==> src/rtl/mult_pkg.sv <==
// Shared sizing helpers for the counter / multiplier blocks.
// Count width, carry-save row counts and layer-to-stage split.
package mult_pkg;

   function automatic int clog2(input int v);
      int r;
      for (r = 0; (1 << r) < v; r++) begin
      end
      return r;
   endfunction

   function automatic int cnt_w(input int n);
      return clog2(n + 1);
   endfunction

   function automatic int csa_rows(input int rows);
      return 2 * (rows / 3) + rows % 3;
   endfunction

   function automatic int rows_at(input int n, input int layer);
      int r;
      r = n;
      for (int i = 0; i < layer; i++) r = csa_rows(r);
      return r;
   endfunction

   function automatic int csa_layers(input int n);
      int r;
      int l;
      r = n;
      l = 0;
      for (int i = 0; i < n && r > 2; i++) begin
         r = csa_rows(r);
         l++;
      end
      return l;
   endfunction

   // ops = CSA layers plus the final add, spread evenly
   function automatic int op_stage(input int k, input int nops,
                                   input int stages);
      return (k * stages) / nops;
   endfunction

   function automatic int last_op(input int s, input int nops,
                                  input int stages);
      int r;
      r = -1;
      for (int k = 0; k < nops; k++)
         if (op_stage(k, nops, stages) == s) r = k;
      return r;
   endfunction

endpackage

==> src/rtl/pipelined_parallel_counter_csa_layer.sv <==
// One 3:2 carry-save layer: rows taken in threes through full adders.
// Leftover rows pass through; rows above the result are zero.
module csa_layer
   import mult_pkg::*;
#(
   parameter int W    = 3,
   parameter int RIN  = 6,
   parameter int RMAX = 6
) (
   input  logic [RMAX*W-1:0] rows_in,
   output logic [RMAX*W-1:0] rows_out
);

   localparam int G   = RIN / 3;
   localparam int REM = RIN % 3;

   always_comb begin
      rows_out = '0;
      for (int g = 0; g < G; g++) begin
         rows_out[2*g*W +: W] = rows_in[3*g*W +: W]
                              ^ rows_in[(3*g+1)*W +: W]
                              ^ rows_in[(3*g+2)*W +: W];
         // carry weight is 2; the top carry bit cannot be set
         rows_out[(2*g+1)*W +: W] =
            ((rows_in[3*g*W +: W] & rows_in[(3*g+1)*W +: W])
           | (rows_in[3*g*W +: W] & rows_in[(3*g+2)*W +: W])
           | (rows_in[(3*g+1)*W +: W] & rows_in[(3*g+2)*W +: W]))
            << 1;
      end
      for (int r = 0; r < REM; r++)
         rows_out[(2*G+r)*W +: W] = rows_in[(3*G+r)*W +: W];
   end

   if (RIN < RMAX) begin : g_sink
      logic unused_in;
      assign unused_in = ^rows_in[RMAX*W-1:RIN*W];
   end

endmodule

==> src/rtl/pipelined_parallel_counter.sv <==
// Pipelined popcount: CSA layers then one add, valid/ready output.
// Define PCNT_ACCUM_EN for in_last/out_last and a saturating group sum.
module pipelined_parallel_counter
   import mult_pkg::*;
#(
   parameter int N      = 6,
   parameter int STAGES = 2,
   parameter int ACC_W  = 16
) (
   input  logic                  clk,
   input  logic                  rst,
   input  logic [N-1:0]          in_bits,
   input  logic                  in_valid,
   output logic                  in_ready,
`ifdef PCNT_ACCUM_EN
   input  logic                  in_last,
   output logic                  out_last,
   output logic [ACC_W-1:0]      out_acc,
`endif
   output logic [cnt_w(N)-1:0]   out_count,
   output logic                  out_valid,
   input  logic                  out_ready
);

   localparam int W    = cnt_w(N);
   localparam int L    = csa_layers(N);
   localparam int NOPS = L + 1;
   localparam int RW   = N * W;

   if (N < 3 || STAGES < 1 || STAGES > 4 || ACC_W < 1)
   begin : g_bad_param
      $error("pipelined_parallel_counter: bad parameters");
   end

   logic              advance;
   logic [RW-1:0]     row_in;
   logic [RW-1:0]     op_in  [NOPS];
   logic [RW-1:0]     op_out [NOPS];
   logic [RW-1:0]     st_d   [1:STAGES];
   logic [RW-1:0]     st_q   [1:STAGES];
   logic [STAGES:1]   vld_q;

   assign advance   = !out_valid || out_ready;
   assign in_ready  = advance;
   assign out_valid = vld_q[STAGES];
   assign out_count = st_q[STAGES][W-1:0];

   always_comb begin
      row_in = '0;
      for (int i = 0; i < N; i++)
         row_in[i*W +: W] = {{(W-1){1'b0}}, in_bits[i] & in_valid};
   end

   for (genvar k = 0; k < NOPS; k++) begin : g_op
      localparam int S = op_stage(k, NOPS, STAGES);
      if (k == 0) begin : g_src
         assign op_in[k] = row_in;
      end else if (op_stage(k - 1, NOPS, STAGES) != S) begin : g_src
         assign op_in[k] = st_q[S];
      end else begin : g_src
         assign op_in[k] = op_out[k-1];
      end
      if (k < L) begin : g_csa
         csa_layer #(
            .W    (W),
            .RIN  (rows_at(N, k)),
            .RMAX (N)
         ) u_csa (
            .rows_in  (op_in[k]),
            .rows_out (op_out[k])
         );
      end else begin : g_add
         assign op_out[k] = {{(RW-W){1'b0}},
                             op_in[k][W-1:0] + op_in[k][2*W-1:W]};
      end
   end

   for (genvar s = 1; s <= STAGES; s++) begin : g_st
      localparam int LO = last_op(s - 1, NOPS, STAGES);
      if (LO >= 0) begin : g_d
         assign st_d[s] = op_out[LO];
      end else begin : g_d
         assign st_d[s] = st_q[s-1];
      end
   end

   always_ff @(posedge clk) begin
      if (rst) begin
         vld_q <= '0;
         for (int s = 1; s <= STAGES; s++) st_q[s] <= '0;
      end else if (advance) begin
         vld_q[1] <= in_valid;
         for (int s = 2; s <= STAGES; s++) vld_q[s] <= vld_q[s-1];
         for (int s = 1; s <= STAGES; s++) st_q[s] <= st_d[s];
      end
   end

   logic unused_rows;
   assign unused_rows = ^{st_q[STAGES][RW-1:W], op_in[L][RW-1:2*W]};

`ifdef PCNT_ACCUM_EN
   localparam int SW = ((ACC_W > W) ? ACC_W : W) + 1;

   logic [STAGES:1]   lst_q;
   logic [ACC_W-1:0]  grp_q;
   logic [SW-1:0]     acc_sum;

   assign out_last = lst_q[STAGES];
   assign acc_sum  = SW'(grp_q) + SW'(out_count);
   assign out_acc  = (acc_sum > SW'({ACC_W{1'b1}}))
                   ? {ACC_W{1'b1}} : acc_sum[ACC_W-1:0];

   always_ff @(posedge clk) begin
      if (rst) begin
         lst_q <= '0;
         grp_q <= '0;
      end else begin
         if (advance) begin
            lst_q[1] <= in_last & in_valid;
            for (int s = 2; s <= STAGES; s++) lst_q[s] <= lst_q[s-1];
         end
         if (out_valid && out_ready)
            grp_q <= out_last ? '0 : out_acc;
      end
   end
`endif

endmodule
==> config.mk <==
export PLATFORM = ihp-sg13g2
export DESIGN_NAME = pipelined_parallel_counter
export DESIGN_NICKNAME = d
export VERILOG_FILES = /design/src/rtl/mult_pkg.sv /design/src/rtl/pipelined_parallel_counter_csa_layer.sv /design/src/rtl/pipelined_parallel_counter.sv
export SDC_FILE = /design/constraint.sdc
export NUM_CORES = 1
export LEC_CHECK = 0
export BUFFER_PORTS_ARGS = -buffer_cell sg13g2_buf_4
export CAP_MARGIN = 0
export CORE_MARGIN = 18
export CORE_UTILIZATION = 57
export CTS_CLUSTER_SIZE = 4
export DETAILED_ROUTE_END_ITERATION = 7
export GPL_ROUTABILITY_DRIVEN = 1
export PLACE_DENSITY = 0.87
export SLEW_MARGIN = 10
export SYNTH_ARGS = -nofsm -noshare
export SYNTH_HDL_FRONTEND = slang
export SYNTH_HIERARCHICAL = 1
export SYNTH_SLANG_ARGS = --single-unit
==> constraint.sdc <==
create_clock -name clk -period 0.95 [get_ports clk]
set_input_delay 0.1425 -clock clk [delete_from_list [all_inputs] [get_ports clk]]
set_output_delay 0.1425 -clock clk [all_outputs]
set_load 0.01 [all_outputs]
# Word-level counts from Yosys, hierarchy flattened
# Memory sizes are Yosys's and may differ from the RTL's.
# Cells that the tools add are included.
# totals
regBits,2
ramBits,14
out_inout_bits,5
memories,1
# memory_table
name,words,width,read_ports,rd_clocked_by_memory_dff,wr,line,text
st_q,2,7,2,0,2,pipelined_parallel_counter.sv:40,logic [RW-1:0] st_q [1:STAGES];
# classes
n_addsub,1
mux,7
bitwise,36
reduce_logical,2
# ops
cell,n
$mux W7,2
$or A2 B2 Y2,7
$and A1 B1 Y1,12
$and A2 B2 Y2,6
$xor A3 B3 Y3,2
$mux W1,5
$xor A1 B1 Y1,4
$add A3 B3 Y3,1
$xor A1 B3 Y3,1
$xor A3 B1 Y3,1
$or A1 B1 Y1,2
$or A2 B1 Y2,1
$logic_not A1 Y1,1
$logic_or A1 B1 Y1,1

# Longest topological paths before layout
# Gate-level depths: netlist of the first run.
# logic_depth
ltp_word,8
mapped_depth,7

# Cells and area by module
# Netlist of the first run, hierarchy kept.
# by_module_without_submodules
module,instances,cells_per_inst,area_per_inst_um2
pipelined_parallel_counter,1,120,2384.1
csa_layer at g_op[1].g_csa.u_csa ...,2,26,235.9
csa_layer at g_op[0].g_csa.u_csa,1,33,333.8

# Least setup slack after synthesis of the first run
# No wires, ideal clock.
# synth_path
path_kind,register to register
start,"register, netlist name st_q[1][4]"
end,"register, netlist name st_q[2][1]"
setup_time_ps,128
arrival_time_ps,792
required_ps,822
slack_ps,30
stages_incl_launch_ff,7
n_path_buf,0
synth_period_minus_slack_ps,920
path_cell_list,dfrbpq_1 -> xnor2_1 -> xnor2_1 -> xor2_1 -> xnor2_1 -> nand2_2 -> a21oi_2

==> results.py, run 1 <==
metrics = {
    "clock_tree": {
        "cts_buffer_depth": 2,
        "cts_tree": "done",
        "insertion_delay_ns": 0.18,
        "cts-root-buf": "buf_2",
        "cts_sinks": 14,
        "cts_made_buffers": 3,
        "htreeDepth": 1,
        "hold_buffers": 0,
        "clk_pin_slew_ns": 0.08,
    },
    "floorplan": {
        "nWellTaps": 0,
        "io_pins": 15,
        "die_x_um": 98.7,
        "num_rows": 16,
        "die_area_sq_um": 9740,
        "core_sq_um": 3770,
        "start_util_pct": 59.3,
        "die_h_um": 98.7,
    },
    "global_route": {
        "metal2_usage_pct": 13.4,
        "track_usage_pct": 4.60,
        "grt_max_degree": 9,
        "overflow": 0,
        "grt_pass1_vias": 908,
        "antenna_found_initial": 0,
        "grt_busiest_layer": "Metal2",
        "grt_util_metal3_pct": 6.01,
        "grt_pass1_wl_um": 4850,
        "metal4_usage_pct": 0,
    },
    "final_layout": {
        "area_delta_synth_final_pct": 20.6,
        "n_antenna_cell": 0,
        "stdcell_count": 202,
        "fin_area_sq_um": 2700,
        "num-fill-cells": 193,
        "final_nets": 214,
        "layout-drive-gt1-share_pct": 31.7,
    },
    "detailed_routing": {
        "ant_nets": 0,
        "vias": 852,
        "drt_pass1_iterations": 4,
        "drt_iter0_markers": 30,
        "wl_per_cell_um": 14.0,
        "avgViaCountPerCell": 4.22,
        "wl_metal4_um": 23,
        "routed-wl-metal3_um": 1020,
        "metal2_length_um": 1790,
        "wl_um": 2830,
        "post-route-drc-count": 0,
    },
    "placement": {
        "dp_hpwl_um": 2430,
        "place_congestion": 0.509,
        "placed_cells_incl_taps": 197,
        "place_area_sq_um": 2570,
        "numPortBuffers": 14,
    },
    "status": {
        "status": "completed",
    },
    "timing": {
        "hold_violations": 0,
        "period_minus_slack_ns": 0.929,
        "fin_hold_ws_ns": 0.104,
        "worstMarginPinSlew_ns": 0.233,
        "finalClockSkew_ns": 0.00471,
        "setup_violations": 0,
        "drv_fanout": 0,
        "max_slew_margin_pct": 90.7,
        "slew_viol_final": 0,
        "period_share_pct": 97.8,
        "rsz0062_at_grt": "true",
        "max_freq_ghz": 1.08,
        "setup-tns-final_ns": 0,
    },
    "setup_path": {
        "end_kind": "register",
        "path_class": "reg -> reg",
        "setup.worst_path.start_class": "register",
        "cp_data_arrival_time_ns": 0.99,
        "worstPathRequired_ns": 1.01,
        "r2r_cells": 6,
        "path_max_fanout": 2,
    },
    "logic_synthesis": {
        "ys_warn_count": 6,
        "synthCells": 142,
        "syn_avg_cell_area_sq_um": 15.8,
        "syn-cell-area_sq_um": 2240,
    },
    "pwr": {
        "ir_drop_v": 0.00623,
        "leakagePower_uw": 0.0822,
        "p_total_uw": 1630,
        "p_per_area_nw_per_um2": 604,
    },
    "hold_path": {
        "min_path_type": "in -> reg",
        "worstHoldPathCells": 2,
    },
    "job": {
        "drv_cap": 0,
    },
}
metal layers:
layer / part of all wire [%] / vias up
Metal1: - / 527
Metal2: 63 / 321
Metal3: 36 / 4
Metal4: 0.81 / 0
Metal5: 0 / -
layout make-up:
type	count	area, sq um	area share, %
Multi-Input combinational cell	105	1210	44.8
Sequential cell	14	693	25.7
Timing Repair Buffer	37	450	16.7
Tie cell	40	290	10.8
Inverter	3	29.0	1.08
Clock buffer	3	27.2	1.01
metrics by stage:
step | worst slack (ns) | utilization, %
floorplan | 0.0307 | -
global placement | -0.0457 | 68.1
detailed placement | -0.0800 | 68.1
CTS | -0.00346 | 69.3
global route | -0.0293 | 71.5
finish | 0.0213 | 71.5
registers in the layout, indices dropped and copies added (netlist names):
register	count
st_q	12
vld_q	2
worst max-delay path, cell delays in order (launching register included):
cell,delay (ns)
dfrbpq_2,0.21
xnor2_1,0.09
xnor2_1,0.14
xor2_1,0.14
xnor2_1,0.11
nand2_2,0.07
a21oi_2,0.05
what timing repair did:
| action | in CTS | in global routing |
|---|---|---|
| pin swaps | 6 | 7 |
| setup endpoints to repair | 2 | 11 |
| setup buffers | 2 | 1 |
| gates resized for setup | 1 | 11 |
cell usage in the layout (no fill, tap or decap), drive strengths merged, types with 3 or more instances in the layout:
cell type and instances:
dfrbpq 14, inv 3, a21oi 22, and2 6, xnor2 26, tielo 26
nand2 23, tiehi 14, nor2 19, buf 40
power breakdown:
group / internal (uW) / switching [uW] / total [uW]
clock: 63.6 / 114 / 178
combinational: 263 / 249 / 512
sequential: 906 / 35.4 / 941
total: 1230 / 398 / 1630
final timing paths:
path              start  slack [ns]         end
max          st_q[1][4]        0.02  st_q[2][1]
min                 rst        0.10    vld_q[2]
max reg2reg  st_q[1][4]        0.02  st_q[2][1]
min reg2reg    vld_q[1]        0.30    vld_q[1]
Power figures use the tool's default switching activity.
==> run 2, diff against run 1 <==
Settings changed: RECOVER_POWER set to 25.
==> results.py, run 2 (same netlist as run 1, synthesis figures left out) <==
metrics = {
    "status": {
        "status": "completed",
    },
    "setup_path": {
        "setup.worst_path.start_class": "register",
        "ff2ff_setup_slack_ns": 0.02,
        "path_max_fanout": 2,
        "worstPathCellList": "xnor2_1 -> xnor2_1 -> xor2_1 -> xnor2_1 -> nand2_2 -> a21oi_2",
        "critPathSlowestCell": "dfrbpq_2",
        "worst_path_largest_cell_delay_ns": 0.21,
        "worstPathRequired_ns": 1.01,
        "cp_data_arrival_time_ns": 0.99,
        "path_class": "reg -> reg",
        "end_kind": "register",
        "crit_top_cell": "xnor2_1",
    },
    "placement": {
        "numPortBuffers": 14,
        "dp_hpwl_um": 2430,
        "place_congestion": 0.509,
        "place_area_sq_um": 2570,
    },
    "global_route": {
        "overflow": 0,
        "track_usage_pct": 4.60,
        "grt_max_degree": 9,
        "grt_pass1_vias": 908,
        "antenna_found_initial": 0,
        "grt_pass1_wl_um": 4850,
    },
    "floorplan": {
        "die_area_sq_um": 9740,
        "io_pins": 15,
        "start_util_pct": 59.3,
        "core_sq_um": 3770,
        "num_rows": 16,
        "die_h_um": 98.7,
        "die_x_um": 98.7,
        "nWellTaps": 0,
    },
    "final_layout": {
        "n_antenna_cell": 0,
        "area_delta_synth_final_pct": 20.6,
        "layout-drive-gt1-share_pct": 30.7,
        "reg_top3": "st_q x12, vld_q x2",
        "fin_area_sq_um": 2700,
        "final_cell_mix": "xnor2_1, tielo, nand2_2, buf_1, nor2_1",
        "largest_reg_flops": 12,
        "fin_util_pct": 71.5,
        "top_register": "st_q",
        "final_nets": 214,
    },
    "clock_tree": {
        "cts-root-buf": "buf_2",
        "htreeDepth": 1,
        "cts_tree": "done",
        "cts_sinks": 14,
        "cts_buffer_depth": 2,
        "hold_buffers": 0,
        "clk_pin_slew_ns": 0.08,
        "cts_made_buffers": 3,
        "insertion_delay_ns": 0.18,
    },
    "pwr": {
        "ir_drop_v": 0.00623,
        "p_per_area_nw_per_um2": 602,
        "leakagePower_uw": 0.0818,
    },
    "timing": {
        "max_slew_margin_pct": 90.7,
        "period_share_pct": 97.8,
        "worstMarginPinSlew_ns": 0.233,
        "period_minus_slack_ns": 0.929,
        "hold_violations": 0,
        "setup-tns-final_ns": 0,
        "finalClockSkew_ns": 0.00419,
        "max_freq_ghz": 1.08,
        "setup_violations": 0,
        "fin_hold_ws_ns": 0.104,
        "slew_viol_final": 0,
        "drv_fanout": 0,
        "rsz0062_at_grt": "true",
    },
    "detailed_routing": {
        "metal2_length_um": 1790,
        "wl_um": 2830,
        "avgViaCountPerCell": 4.23,
        "wl_metal4_um": 23,
        "routed-wl-metal3_um": 1020,
        "drt_iter0_markers": 30,
        "post-route-drc-count": 0,
        "wl_per_cell_um": 14.0,
        "ant_nets": 0,
        "drt_pass1_iterations": 4,
        "vias": 855,
    },
    "job": {
        "drv_cap": 0,
    },
    "hold_path": {
        "min_path_type": "in -> reg",
    },
}
## run 2: cell types whose count changed in the layout (fill, tap and decap cells not counted)
cell and delta:
buf_4 -2, dlygate4sd2_1 +2
## run 2: final timing paths
| path | end | depth (start not counted) | from |
|---|---|---|---|
| setup / recovery | st_q[2][1] | 6 | st_q[1][4] |
| hold / removal | vld_q[2] | 2 | rst |
| setup reg to reg | st_q[2][1] | 6 | st_q[1][4] |
| hold reg to reg | vld_q[1] | 2 | vld_q[1] |
## run 2: repair_timing
| item | 4_1_cts | 5_1_grt |
|---|---|---|
| gates resized for setup | 1 | 11 |
| setup buffers | 2 | 1 |
| endpoints found under the setup margin | 2 | 11 |
| pin swaps | 6 | 7 |
## run 2: layout make-up
class	instances	area, sq um
Multi-Input combinational cell	105	1210
Fill cell	193	1070
Sequential cell	14	693
Timing Repair Buffer	37	450
Tie cell	40	290
Inverter	3	29.0
Clock buffer	3	27.2
## run 2: routing by layer
layer / up-vias / share of wire [%] / GRT usage [%]
Metal1: 527 / - / -
Metal2: 324 / 63 / 13.4
Metal3: 4 / 36 / 6.01
Metal4: 0 / 0.81 / 0
Metal5: - / 0 / 0
## run 2: worst max-delay path, delay by kind of cell, from the launching register on
kind | cells | cell delay, ns
AND/OR/NAND/NOR | 1 | 0.07
XOR/XNOR | 4 | 0.48
AO/OA/AOI/OAI | 1 | 0.05
flip-flops | 1 | 0.21
## run 2: metrics by stage
stage,std cells,setup slack (ns),total power (uW)
detailed placement,197,-0.0800,1440
finish,202,0.0207,1620
floorplan,177,0.0307,1340
global route,202,-0.0293,1710
CTS,202,-0.00346,1610
global placement,197,-0.0457,1420
## run 2: power breakdown
group | total (uW) | switching [uW] | internal [uW]
logic | 508 | 249 | 260
clock network | 177 | 113 | 63.6
registers | 939 | 33.5 | 906
